File: config.mk
export PLATFORM = ihp-sg13g2
export DESIGN_NAME = itrx_aib_phy_latn_bank_flat
export DESIGN_NICKNAME = d
export VERILOG_FILES = /design/src/rtl/itrx_aib_phy_latn_bank_if.sv /design/src/rtl/itrx_aib_phy_latn_bank.sv /design/src/flat_wrapper.sv
export SDC_FILE = /design/constraint.sdc
export NUM_CORES = 1
export LEC_CHECK = 0
export BUFFER_PORTS_ARGS = -buffer_cell sg13g2_buf_2
export CAP_MARGIN = 25
export CORE_UTILIZATION = 51
export CTS_BUF_LIST = sg13g2_buf_4 sg13g2_buf_8
export CTS_CLUSTER_DIAMETER = 30
export DETAILED_ROUTE_END_ITERATION = 8
export PLACE_DENSITY = 0.79
export RECOVER_POWER = 100
export SKIP_LAST_GASP = 1
export SLEW_MARGIN = 40
export SYNTH_ARGS = -nofsm -noshare
export SYNTH_HDL_FRONTEND = slang
export SYNTH_SLANG_ARGS = --single-unit
File: constraint.sdc
create_clock -name clk -period 1.1 [get_ports clk]
set_input_delay 0.165 -clock clk [delete_from_list [all_inputs] [get_ports clk]]
set_output_delay 0.165 -clock clk [all_outputs]
set_load 0.01 [all_outputs]
File: src/rtl/itrx_aib_phy_latn_bank_if.sv
// rtl/itrx_aib_phy_latn_bank_if.sv - update handshake and channel data bundle for the hold bank
//
// Purpose: groups the hold bank's control, data and handshake signals.
// Ports (as seen by the slave / bank):
//   mode     in   1 = transparent, 0 = hold
//   din      in   NCH*W channel data, channel i at [i*W +: W]
//   ch_mask  in   channels to update, sampled with the request
//   upd_req  in   4-phase update request
//   upd_ack  out  update acknowledge
//   busy     out  update in progress
//   qout     out  held channel data
//   qvld     out  channel written since reset
interface itrx_aib_phy_latn_bank_if #(
    parameter int W   = 8,
    parameter int NCH = 4
);
    logic               mode;
    logic [NCH*W-1:0]   din;
    logic [NCH-1:0]     ch_mask;
    logic               upd_req;
    logic               upd_ack;
    logic               busy;
    logic [NCH*W-1:0]   qout;
    logic [NCH-1:0]     qvld;

    modport master (
        output mode, din, ch_mask, upd_req,
        input  upd_ack, busy, qout, qvld
    );

    modport slave (
        input  mode, din, ch_mask, upd_req,
        output upd_ack, busy, qout, qvld
    );
endinterface

File: src/rtl/itrx_aib_phy_latn_bank.sv
// rtl/itrx_aib_phy_latn_bank.sv - multi-channel hold bank with atomic masked update
//
// Purpose: holds AIB PHY static controls. In transparent mode qout follows
// din with one cycle of latency. In hold mode qout changes only through a
// masked update, committed on a single edge HOLD_CYC cycles after capture.
// Ports:
//   clk   in  clock
//   rstn  in  synchronous active-low reset
//   bus   slave modport of itrx_aib_phy_latn_bank_if
module itrx_aib_phy_latn_bank #(
    parameter int W        = 8,
    parameter int NCH      = 4,
    parameter int HOLD_CYC = 4
) (
    input  logic                      clk,
    input  logic                      rstn,
    itrx_aib_phy_latn_bank_if.slave   bus
);
    localparam int CW = (HOLD_CYC > 0) ? $clog2(HOLD_CYC + 1) : 1;
    localparam logic [CW-1:0] CNT_LAST = (HOLD_CYC > 0) ? CW'(HOLD_CYC - 1) : '0;

    typedef enum logic [1:0] {IDLE, SETTLE, ACK} state_t;

    state_t             state, state_nxt;
    logic [CW-1:0]      cnt, cnt_nxt;
    logic [NCH*W-1:0]   shadow, shadow_nxt;
    logic [NCH-1:0]     smask, smask_nxt;
    logic [NCH*W-1:0]   qout_r, qout_nxt;
    logic [NCH-1:0]     qvld_r, qvld_nxt;
    logic               ack_r, ack_nxt;
    logic               busy_r, busy_nxt;

    // Commit source: the shadow after settling, or din/ch_mask directly when
    // there is no settle window.
    logic               commit;
    logic [NCH*W-1:0]   com_data;
    logic [NCH-1:0]     com_mask;

    always_ff @(posedge clk) begin
        if (!rstn) begin
            state  <= IDLE;
            cnt    <= '0;
            shadow <= '0;
            smask  <= '0;
            qout_r <= '0;
            qvld_r <= '0;
            ack_r  <= 1'b0;
            busy_r <= 1'b0;
        end else begin
            state  <= state_nxt;
            cnt    <= cnt_nxt;
            shadow <= shadow_nxt;
            smask  <= smask_nxt;
            qout_r <= qout_nxt;
            qvld_r <= qvld_nxt;
            ack_r  <= ack_nxt;
            busy_r <= busy_nxt;
        end
    end

    always_comb begin
        state_nxt  = state;
        cnt_nxt    = cnt;
        shadow_nxt = shadow;
        smask_nxt  = smask;
        qout_nxt   = qout_r;
        qvld_nxt   = qvld_r;
        ack_nxt    = ack_r;
        commit     = 1'b0;
        com_data   = shadow;
        com_mask   = smask;

        case (state)
            IDLE: begin
                // A request outranks transparent tracking on the same edge.
                if (bus.upd_req) begin
                    shadow_nxt = bus.din;
                    smask_nxt  = bus.ch_mask;
                    if (HOLD_CYC == 0) begin
                        commit    = 1'b1;
                        com_data  = bus.din;
                        com_mask  = bus.ch_mask;
                        state_nxt = ACK;
                    end else begin
                        cnt_nxt   = '0;
                        state_nxt = SETTLE;
                    end
                end else if (bus.mode) begin
                    qout_nxt = bus.din;
                    qvld_nxt = '1;
                end
            end
            SETTLE: begin
                cnt_nxt = cnt + 1'b1;
                if (cnt == CNT_LAST) begin
                    commit    = 1'b1;
                    state_nxt = ACK;
                end
            end
            ACK: begin
                if (!bus.upd_req) begin
                    ack_nxt   = 1'b0;
                    state_nxt = IDLE;
                end
            end
            default: state_nxt = IDLE;
        endcase

        if (commit) begin
            ack_nxt = 1'b1;
            for (int i = 0; i < NCH; i++) begin
                if (com_mask[i]) begin
                    qout_nxt[i*W +: W] = com_data[i*W +: W];
                    qvld_nxt[i]        = 1'b1;
                end
            end
        end

        // With no settle window the update never reports busy, even while
        // waiting in ACK for the request to drop.
        busy_nxt = (HOLD_CYC > 0) && (state_nxt != IDLE);
    end

    assign bus.qout    = qout_r;
    assign bus.qvld    = qvld_r;
    assign bus.upd_ack = ack_r;
    assign bus.busy    = busy_r;
endmodule

File: src/flat_wrapper.sv
// flat-port wrapper written by rule: the top's interface ports become plain ports
module itrx_aib_phy_latn_bank_flat 
#(
    parameter int W        = 8,
    parameter int NCH      = 4,
    parameter int HOLD_CYC = 4
)
  (clk, rstn, bus_mode, bus_din, bus_ch_mask, bus_upd_req, bus_upd_ack, bus_busy, bus_qout, bus_qvld);
  itrx_aib_phy_latn_bank_if #(.W(W), .NCH(NCH)) bus_i ();
  input  logic clk;
  input  logic rstn;
  input wire logic [$bits(bus_i.mode)-1:0] bus_mode;
  input wire logic [$bits(bus_i.din)-1:0] bus_din;
  input wire logic [$bits(bus_i.ch_mask)-1:0] bus_ch_mask;
  input wire logic [$bits(bus_i.upd_req)-1:0] bus_upd_req;
  output wire logic [$bits(bus_i.upd_ack)-1:0] bus_upd_ack;
  output wire logic [$bits(bus_i.busy)-1:0] bus_busy;
  output wire logic [$bits(bus_i.qout)-1:0] bus_qout;
  output wire logic [$bits(bus_i.qvld)-1:0] bus_qvld;
  assign bus_i.mode = bus_mode;
  assign bus_i.din = bus_din;
  assign bus_i.ch_mask = bus_ch_mask;
  assign bus_i.upd_req = bus_upd_req;
  assign bus_upd_ack = bus_i.upd_ack;
  assign bus_busy = bus_i.busy;
  assign bus_qout = bus_i.qout;
  assign bus_qvld = bus_i.qvld;
  itrx_aib_phy_latn_bank #(.W(W), .NCH(NCH), .HOLD_CYC(HOLD_CYC)) u_core (.clk(clk), .rstn(rstn), .bus(bus_i));
endmodule
# --- Word level (Yosys, flattened, before mapping) ---
# Index checks and enable logic that the tools add are counted.
word_totals:
  wordCells: 48
  reg_bits: 79
  out_inout_bits: 38
op_classes:
  n_mux: 27
  reduce_logical: 7
  eq_ne: 5
  add_sub_neg: 1
ops:
  columns: ["cell", "count"]
  rows:
  - ["$mux W32", 4]
  - ["$mux W8", 4]
  - ["$mux W4", 4]
  - ["$mux W1", 9]
  - ["$mux W2", 3]
  - ["$pmux W2 S3", 1]
  - ["$pmux W3 S2", 1]
  - ["$reduce_and A2 Y1", 3]
  - ["$reduce_bool A2 Y1", 3]
  - ["$add A3 B1 Y3 const B", 1]
  - ["$eq A3 B2 Y1 const B", 1]
  - ["$mux W3", 1]
  - ["$eq A2 B1 Y1 const B", 1]
  - ["$eq A2 B2 Y1 const B", 1]
  - ["$logic_not A2 Y1", 1]
  - ["$ne A2 B1 Y1 const B", 1]
  - ["$ne A2 B2 Y1 const B", 1]

# --- Depth between registers and ports, before layout ---
# Gate-level depths: netlist of run 1.
depth:
  depth_word: 5
  ltp_mapped: 7
  mapped_depth_nobuf: 4

# --- Least setup slack after synthesis of run 1 ---
# No wires, ideal clock.
synth_path:
  kind: "flip-flop to flip-flop"
  from: "reg u_core.state[1]"
  to: "reg u_core.qout_r[23] (netlist: u_core.bus.qout[23])"
  path_buffers: 3
  path_slack_ps: -33
  synth_period_minus_slack_ps: 1133
  arrival_ps: 995
  required_time_ps: 962
  path_stages_with_launch: 8
  setup_time_ps: 138
  path_cell_list: "dfrbpq_1 > buf_8 > nand2b_1 > buf_4 > nor4_2 > buf_8 > a21oi_2 > a221oi_1"
synth_between:
  elab_chain_cells: 4
  word_cells_on_any_way: 6
  cone_classes: "1 x eq/ne; 4 x mux; 1 x reduce/logical"
synth_rtl:
  columns: ["element", "line", "rtl"]
  rows:
  - ["start, declared", "itrx_aib_phy_latn_bank.sv:24", "state_t state, state_nxt;"]
  - ["start signal, assigned", "itrx_aib_phy_latn_bank.sv:50", "state <= state_nxt;"]
  - ["$logic_not A2 Y1", "itrx_aib_phy_latn_bank.sv:73", "case (state)"]
  - ["$mux W32", "itrx_aib_phy_latn_bank.sv:73", null]
  - ["$mux W8", "itrx_aib_phy_latn_bank.sv:112", "if (com_mask[i]) begin"]
  - ["$mux W32 (*)", "itrx_aib_phy_latn_bank.sv:109", "if (commit) begin"]
  - ["end signal, assigned", "itrx_aib_phy_latn_bank.sv:54", "qout_r <= qout_nxt;"]
  - ["end, declared", "itrx_aib_phy_latn_bank.sv:28", "logic [NCH*W-1:0] qout_r, qout_nxt;"]
# Mark *: on every way between the ends. The rest lies on a longest branch, timed or not.
# A chain may end at the register's enable or synchronous reset.

# --- Worst setup path after layout of run 1 ---
layout_path:
  from: "reg u_core.state[1]"
  to: "reg u_core.qout_r[14] (netlist: u_core.bus.qout[14])"
# Same word-level chain as after synthesis.

==> out/metrics.csv, run 1 <==
metric,value,unit
Static Leak,282.3,nW
DIE HEIGHT,150.2,um
WL per Instance,23.17,um
"commonest cells after routing, fill and taps aside","buf_1, tiehi, dfrbpq_1",
syn avg cell area,16.85,sq um
NetSw,1.053,mW
drc violations,0,
Clock power frac,0.283,
status,"complete, but fails checks",
Max-Cap Viols,0,
period utilization,1.007,
IO buf count,77,
CP Launch Type,flop,
Top delay family on crit path,simple AND/OR/NAND/NOR gates,
HP Class,primary input to flop,
Starting Density,0.5206,
post-synthesis register bit count,79,
Setup crit start,u_core.state[1],
"Slew Viols, Final",0,
combinational power share,0.081,
area of the core,0.01301,sq mm
Worst EP arrival,1300,ps
FF-to-FF path depth,6,
routability cong.,0.5057,
RR Endpoint,u_core.bus.qout[14],
cell area after synthesis,0.006773,sq mm
Critical Path Sink Type,flop,
Critical R2R Launch,u_core.state[1],
TritonCTS Buffers,17,
most area-hungry cell type in the Yosys netlist,dfrbpq_1,
final worst-path setup slack,-7.964,ps
filler cell count,621,
Netlist cell types,24,
Register Area,0.003872,sq mm
"leading cell type in the layout, fill and taps excluded",buf_1,
area used by multi-input combinational logic,0.002473,sq mm
WP buf/inv,2,
total power,6.441,mW
vias in the first global route,3576,
switching share of power,0.1634,
Max Root-Sink Buffers,2,
CP max stage cell,nor4_2,
root buf cell,buf_4,
CP Capture Point,u_core.bus.qout[14],
aggregate global-route resource usage,0.08908,
CTS tree,done,
n_taps,0,
setup TNS,-13.37,ps
post-DP HPWL,11.01,mm
Overflow after GRT,0,
H-Tree Depth,4,
Area Growth Syn to Fin,39.57,%
pins over their fanout limit,1,
Sequential Power Share,0.636,
TritonRoute pass-1 iters,4,
area share of the largest cell type after synthesis,0.5714,
Internal,5.388,mW
part of the Yosys area used for sequential elements,0.5714,
remaining antenna violation count,0,
clock sinks,79,
Max Clk Rate,0.9026,GHz
RSZ-0062 raised after global routing,true,
worst IR drop on VDD,0.01506,V
Slew @ Worst Pin,229.6,ps
die width,150.2,um
CP required,1290,ps
Vias/cell,5.628,
Final Hold Fails,0,
Ant. Diodes,0,
Final #Nets,692,
minimum clock period,1108,ps
"Reg clk slew, reported paths",30,ps
CP most frequent cell,buf_8,
Layout Skew,3.511,ps
Crit path depth,6,
initial antenna violation count,0,
Rows,30,
crit-path max FO,8,
# IOs,78,
worst hold start,bus_din[9],
DR vias,3664,
WS Path Type,flop to flop,
share of layout cells above drive strength 1,0.1813,
crit path cell chain,"nand2b_2, buf_8, nor4_2, buf_8, a21oi_1, a221oi_1",
Setup Viol. Count Final,3,
failing checks,"fanout limit, setup timing",
"slowest stage delay, CP",210,ps
Synth area leaders,"dfrbpq_1, a21oi_1, nand2_1",
final wirelength,15.09,mm
synthesis warning total,1,
P per Cell Area,681.4,mW/mm^2
largest net degree at the start of global routing,17,
die area,0.02257,sq mm
WHS Path Cells,3,
global-route wire length before repair,22.63,mm
R2R setup slack,-8,ps
1st-iter DRT viols,268,
Slew headroom,0.9084,
Syn Inst Count,402,
worst skew pair latency,340,ps
registers in the layout, summed over array words and instances (netlist names):
signal	count
u_core.com_data	32
u_core.bus.upd_ack	1
u_core.com_mask	4
u_core.bus.qout	32
u_core.cnt	3
u_core.state	2
u_core.bus.busy	1
u_core.bus.qvld	4
worst min path at each step:
stage	end	slack [ps]
after floorplan	u_core.bus.qout[24]	270
after global placement	u_core.bus.qout[28]	280
after detailed placement	u_core.bus.qout[25]	290
after CTS	u_core.com_data[6]	0.3
after global routing	u_core.com_data[19]	-4
final	u_core.com_data[9]	10
timing repair:
item | in CTS | in global routing
pin swaps | 1 | 19
gates resized for setup | 3 | 32
endpoints found under the hold margin | 7 | 15
setup buffers | 5 | 13
setup endpoints to repair | 15 | 48
hold buffers | 7 | 14
cell families (layout without fill, tap and decap cells):
family | after synthesis | in the layout | synth area share
AO/OA/AOI/OAI | 151 | 151 | 0.2261
AND/OR/NAND/NOR | 106 | 106 | 0.1275
buffers and inverters | 64 | 235 | 0.07126
multiplexers | 1 | 1 | 0.002679
flip-flops | 79 | 79 | 0.5714
other | 1 | 79 | 0.001072
per-layer routing:
layer / vias up / track usage / wire length, um
Metal2: 1638 / 0.2388 / 8495
Metal4: 0 / 0.003069 / 714
Metal3: 142 / 0.1277 / 5876
Metal1: 1884 / - / -
Metal5: - / 0 / 0
worst register-to-register path: cells and delay by family (launching register included):
kind            cells  stage delay (ps)
compound gates      2              200
simple gates        2              340
buf+inv             2              240
flops               1              180
stage by stage:
step,setup WS (ps),cell area [sq um],cells,util,hold slack [ps]
finish,-7.964,9453,651,0.7266,9.831
global route,-78.41,9453,651,0.7266,-3.917
CTS,-29.01,9030,624,0.6941,0.3074
detailed placement,-50.26,8470,594,0.6510,285.7
global placement,11.32,8470,594,0.6510,280.2
floorplan,-32.87,7339,480,-,266.8
power groups by stage:
stage	clock, mW	combinational (mW)	sequential (mW)
after floorplan	0	0.217	4.13
after global placement	0	0.437	4.13
after detailed placement	0	0.452	4.13
after CTS	1.84	0.471	4.09
after global routing	1.98	0.578	4.10
final	1.82	0.523	4.10
synthesized netlist by cell type:
cell type	instances
nor2_1	12
nor3_2	1
or4_1	1
nor2b_1	3
nor4_2	3
nand3_1	2
o21ai_1	46
a21oi_2	3
a221oi_1	24
mux2_1	1
buf_4	1
nand2_1	71
buf_8	4
and2_1	1
a21oi_1	70
tiehi	1
buf_1	29
dfrbpq_1	79
inv_1	30
nor2_2	1
a22oi_1	8
nand2b_1	4
or2_1	1
nor3_1	6
area by class of cell:
type / count / area share
inverter: 30 / 0.01727
multi-input combinational: 258 / 0.2616
timing repair buffer: 187 / 0.2088
tie: 79 / 0.06065
clock inverter: 1 / 0.0005758
clock buffer: 17 / 0.04146
sequential: 79 / 0.4096
Power figures use the tool's default switching activity.
==> inputs of run 2 (changes only) <==
--- a/config.mk
+++ b/config.mk
@@ -7,11 +7,13 @@
 export LEC_CHECK = 0
 export BUFFER_PORTS_ARGS = -buffer_cell sg13g2_buf_2
 export CAP_MARGIN = 25
-export CORE_UTILIZATION = 51
+export CELL_PAD_IN_SITES_DETAIL_PLACEMENT = 0
+export CELL_PAD_IN_SITES_GLOBAL_PLACEMENT = 1
+export CORE_UTILIZATION = 41
 export CTS_BUF_LIST = sg13g2_buf_4 sg13g2_buf_8
 export CTS_CLUSTER_DIAMETER = 30
 export DETAILED_ROUTE_END_ITERATION = 8
-export PLACE_DENSITY = 0.79
+export PLACE_DENSITY_LB_ADDON = 0.1
 export RECOVER_POWER = 100
 export SKIP_LAST_GASP = 1
 export SLEW_MARGIN = 40
==> out/metrics.csv, run 2 (same netlist as run 1, synthesis figures left out) <==
metric,value,unit,change
P per Cell Area,674.2,mW/mm^2,-1.1%
Metal2 wire length,7.861,mm,-7.5%
routability cong.,0.4847,,-4.2%
RSZ-0062 raised after global routing,true,,
worst hold start,bus_din[19],,
"Endpoint, Worst Hold",u_core.com_data[19],,
CP Launch Type,flop,,
NetSw,1.037,mW,-1.5%
Vias/cell,5.252,,-6.7%
CTS tree,done,,
status,"complete, but fails checks",,
Max Clk Rate,0.9246,GHz,+2.4%
post-DP HPWL,10.99,mm,-0.19%
Max-Cap Viols,0,,unchanged
global-route wire length before repair,22.36,mm,-1.2%
IO buf count,77,,unchanged
HP Class,primary input to flop,,
Max Root-Sink Buffers,2,,unchanged
Rows,33,,+10%
"Reg clk slew, reported paths",30,ps,about the same
WL per Instance,21.67,um,-6.5%
initial antenna violation count,0,,unchanged
aggregate global-route resource usage,0.07393,,-0.01515
FF-to-FF path depth,7,,+1
die width,163.5,um,+8.8%
worst IR drop on VDD,0.006693,V,-56%
Setup crit start,u_core.state[1],,
Internal,5.392,mW,about the same
TritonCTS Buffers,17,,unchanged
combinational power share,0.080,,about the same
WHS Path Cells,3,,unchanged
Area Growth Syn to Fin,40.80,%,
die area,0.02674,sq mm,+18%
H-Tree Depth,4,,unchanged
Critical Path Sink Type,flop,,
final wirelength,14.11,mm,-6.5%
remaining antenna violation count,0,,unchanged
DIE HEIGHT,163.5,um,+8.8%
failing checks,fanout limit,,
R2R setup slack,20,ps,+30 ps
Clock power frac,0.283,,about the same
WS Path Type,flop to flop,,
vias in the first global route,3530,,-1.3%
minimum clock period,1082,ps,-26.42 ps
"Slew Viols, Final",0,,unchanged
pins over their fanout limit,1,,unchanged
period utilization,0.9832,,-0.02401
TritonRoute pass-1 iters,4,,unchanged
Final Hold Fails,0,,unchanged
worst skew pair latency,330,ps,about the same
Final #Nets,692,,unchanged
Static Leak,457.7,nW,+62%
final worst-path setup slack,18.45,ps,+26.42 ps
Setup Viol. Count Final,0,,-3
Non-Filler Instances,651,,unchanged
Metal3 wire length,6.048,mm,+2.9%
"leading cell type in the layout, fill and taps excluded",buf_1,,
Sequential Power Share,0.637,,about the same
area of the core,0.01599,sq mm,+23%
switching share of power,0.1613,,-0.002171
Critical R2R Launch,u_core.state[1],,
Layout Skew,4.659,ps,+1.148 ps
dpl cells,597,,+0.51%
Overflow after GRT,0,,unchanged
largest net degree at the start of global routing,17,,unchanged
CP required,1290,ps,about the same
Slew headroom,0.9239,,+0.01548
Ant. Diodes,0,,unchanged
"commonest cells after routing, fill and taps aside","buf_1, tiehi, dfrbpq_1",,
Worst EP arrival,1270,ps,-30 ps
pre-CTS WS,-48.85,ps,+1.406 ps
DR vias,3419,,-6.7%
crit-path max FO,7,,-1
Slew @ Worst Pin,190.8,ps,-38.82 ps
wire length on Metal4,191,um,-73%
share of layout cells above drive strength 1,0.1920,,+0.01075
Starting Density,0.4237,,-0.09697
# IOs,78,,unchanged
clock sinks,79,,unchanged
total power,6.429,mW,-0.18%
root buf cell,buf_4,,
1st-iter DRT viols,167,,-38%
Layout Utilization,0.5965,,-0.1301
drc violations,0,,unchanged
n_taps,0,,unchanged
RR Endpoint,u_core.bus.qout[18],,
run 2: routing by layer:
metal	GRT usage	vias up	part of all wire
Metal1	-	1876	-
Metal4	0	2	0.014
Metal3	0.1129	53	0.43
Metal5	0	-	0.00021
Metal2	0.1914	1488	0.56
run 2: metrics by stage:
| step | area [sq um] | hold WS, ps | setup TNS [ps] |
|---|---|---|---|
| after floorplan | 7339 | 266.8 | -98.52 |
| after CTS | 9219 | 1.172 | -11.06 |
| final | 9536 | 13.89 | 0 |
| after global routing | 9536 | -5.342 | -1034 |
| after global placement | 8591 | 280.1 | -43.12 |
| after detailed placement | 8591 | 281.3 | -260.4 |
run 2: worst max-delay path by stage:
| stage | end | cells past startpoint | slack [ps] |
|---|---|---|---|
| after CTS | u_core.bus.qout[20] | 7 | -10 |
| after global placement | u_core.com_data[14] | 6 | -20 |
| after detailed placement | u_core.bus.qout[20] | 6 | -50 |
| after floorplan | u_core.bus.qout[23] | 7 | -30 |
| after global routing | u_core.bus.qout[30] | 7 | -60 |
| final | u_core.bus.qout[18] | 7 | 20 |
run 2: layout make-up:
type                            count  area, sq um
Tie cell                           79        573.4
Fill cell                         893         6450
Clock inverter                      1        5.443
Inverter                           30        163.3
Multi-Input combinational cell    258         2468
Timing Repair Buffer              187         2063
Sequential cell                    79         3872
Clock buffer                       17        391.9
run 2: what timing repair did:
| action | 4_1_cts | 5_1_grt |
|---|---|---|
| setup buffers | 5 | 15 |
| hold endpoints to repair | 11 | 7 |
| gates resized for setup | 3 | 27 |
| hold buffers | 11 | 6 |
| pin swaps | 1 | 13 |
| setup endpoints to repair | 30 | 57 |
| gates cloned | 0 | 0 |
run 2: critical path, cell delays in order (launching register included):
cell and delay [ps]:
dfrbpq_1 180, nand2b_1 100, buf_2 90, nor4_2 180
buf_8 140, buf_2 80, a21oi_2 30, a221oi_1 140
run 2: power by group through the flow:
stage	logic [mW]	clock network, mW	registers (mW)
after global routing	0.580	2.00	4.10
after global placement	0.464	0	4.13
final	0.517	1.82	4.10
after CTS	0.498	1.88	4.09
after floorplan	0.217	0	4.13
after detailed placement	0.466	0	4.13
==> inputs of run 3 (changes only) <==
--- a/config.mk
+++ b/config.mk
@@ -13,10 +13,11 @@
 export CTS_BUF_LIST = sg13g2_buf_4 sg13g2_buf_8
 export CTS_CLUSTER_DIAMETER = 30
 export DETAILED_ROUTE_END_ITERATION = 8
-export PLACE_DENSITY_LB_ADDON = 0.1
+export PLACE_DENSITY = 0.9
 export RECOVER_POWER = 100
 export SKIP_LAST_GASP = 1
 export SLEW_MARGIN = 40
 export SYNTH_ARGS = -nofsm -noshare
 export SYNTH_HDL_FRONTEND = slang
 export SYNTH_SLANG_ARGS = --single-unit
+export TNS_END_PERCENT = 5
==> out/metrics.csv, run 3 (same netlist as run 1, synthesis figures left out) <==
metric,value,unit,change
die width,163.5,um,unchanged
Max-Cap Viols,0,,unchanged
n_taps,0,,unchanged
drc violations,0,,unchanged
"Reg clk slew, reported paths",30,ps,about the same
remaining antenna violation count,0,,unchanged
DIE HEIGHT,163.5,um,unchanged
"leading cell type in the layout, fill and taps excluded",buf_1,,
Top delay family on crit path,buffers and inverters,,
RSZ-0062 raised after global routing,true,,
failing checks,fanout limit,,
pre-CTS WS,-60.95,ps,-12.09 ps
total power,6.410,mW,-0.31%
WL per Instance,22.43,um,+3.5%
Rows,33,,unchanged
Starting Density,0.4237,,unchanged
Non-Filler Instances,635,,-2.5%
final wirelength,14.24,mm,+0.97%
post-DP HPWL,11.42,mm,+3.8%
Final Hold Fails,0,,unchanged
routability cong.,0.5163,,+6.5%
WP buf/inv,3,,unchanged
1st-iter DRT viols,137,,-18%
worst IR drop on VDD,0.01128,V,+69%
TritonCTS Buffers,17,,unchanged
"slowest stage delay, CP",200,ps,+20 ps
die area,0.02674,sq mm,unchanged
Final #Nets,676,,-2.3%
Max Clk Rate,0.9106,GHz,-1.5%
CTS tree,done,,
share of layout cells above drive strength 1,0.1606,,-0.03138
pins over their fanout limit,1,,unchanged
DR vias,3441,,+0.64%
Final Cell Area,0.009139,sq mm,-4.2%
area of the core,0.01599,sq mm,unchanged
Static Leak,477.5,nW,+4.3%
H-Tree Depth,4,,unchanged
final worst-path setup slack,1.833,ps,-16.62 ps
root buf cell,buf_4,,
Layout Skew,2.613,ps,-2.046 ps
Fin Hold WS,9.811,ps,-4.081 ps
crit-path max FO,7,,unchanged
Worst EP arrival,1300,ps,+30 ps
# IOs,78,,unchanged
period utilization,0.9983,,+0.01511
CP required,1310,ps,+20 ps
area post-placement,0.008455,sq mm,-1.6%
minimum clock period,1098,ps,+16.62 ps
Area Growth Syn to Fin,34.93,%,
vias in the first global route,3587,,+1.6%
largest net degree at the start of global routing,17,,unchanged
Vias/cell,5.419,,+3.2%
Slew headroom,0.9200,,-0.003963
CP max stage cell,dfrbpq_1,,
aggregate global-route resource usage,0.07476,,+0.0008248
IO buf count,77,,unchanged
CP Launch Type,flop,,
TritonRoute pass-1 iters,4,,unchanged
P per Cell Area,701.4,mW/mm^2,+4.0%
setup TNS,0,ps,unchanged
status,"complete, but fails checks",,
Ant. Diodes,0,,unchanged
Layout Utilization,0.5717,,-0.02486
"commonest cells after routing, fill and taps aside","buf_1, dfrbpq_1, tiehi",,
worst skew pair latency,340,ps,about the same
global-route wire length before repair,22.74,mm,+1.7%
Overflow after GRT,0,,unchanged
filler cell count,901,,+0.90%
initial antenna violation count,0,,unchanged
Slew @ Worst Pin,200.7,ps,+9.938 ps
Critical Path Sink Type,flop,,
Setup Viol. Count Final,0,,unchanged
dpl cells,595,,-0.34%
WS Path Type,flop to flop,,
Max Root-Sink Buffers,2,,unchanged
HP Class,primary input to flop,,
crit path cell chain,"buf_8, nor2_1, nand2_2, buf_4, buf_1, a21oi_1, a221oi_1",,
"Slew Viols, Final",0,,unchanged
clock sinks,79,,unchanged
-- run 3: final cells by class --
class | instances | area, sq um | share of cell area
Timing Repair Buffer | 171 | 1709 | 0.1870
Clock buffer | 17 | 391.9 | 0.04288
Inverter | 30 | 163.3 | 0.01787
Multi-Input combinational cell | 258 | 2426 | 0.2654
Sequential cell | 79 | 3870 | 0.4235
Clock inverter | 1 | 5.443 | 0.0005956
Tie cell | 79 | 573.4 | 0.06274
-- run 3: tightest hold or removal path, delay by kind of cell --
family	cells	cell delay, ps
simple gates	1	30
compound gates	1	50
buf+inv	1	60
-- run 3: final timing paths --
check | end | slack, ps | from | cells after the start
hold / removal | u_core.com_data[19] | 10 | bus_din[19] | 3
setup / recovery | u_core.bus.qout[0] | 2 | u_core.state[0] | 7
hold reg to reg | u_core.bus.qout[28] | 300 | u_core.bus.qout[28] | 2
setup reg to reg | u_core.bus.qout[0] | 2 | u_core.state[0] | 7
-- run 3: metal layers --
| metal | GRT usage | wire length [um] | vias up |
|---|---|---|---|
| Metal1 | - | - | 1846 |
| Metal3 | 0.1187 | 6379 | 74 |
| Metal2 | 0.1877 | 7548 | 1521 |
| Metal5 | 0 | 0 | - |
| Metal4 | 0 | 314 | 0 |
-- run 3: timing repair --
item / in CTS / in global routing
pin swaps: 0 / 5
hold buffers: 9 / 8
setup buffers: 0 / 5
gates resized for setup: 4 / 14
setup endpoints to repair: 50 / 68
endpoints found under the hold margin: 9 / 9
-- run 3: report_power, final --
| group | total [mW] | internal, mW | switching [mW] |
|---|---|---|---|
| Clock | 1.82 | 1.10 | 0.721 |
| Combinational | 0.495 | 0.222 | 0.273 |
| Sequential | 4.10 | 4.05 | 0.0461 |
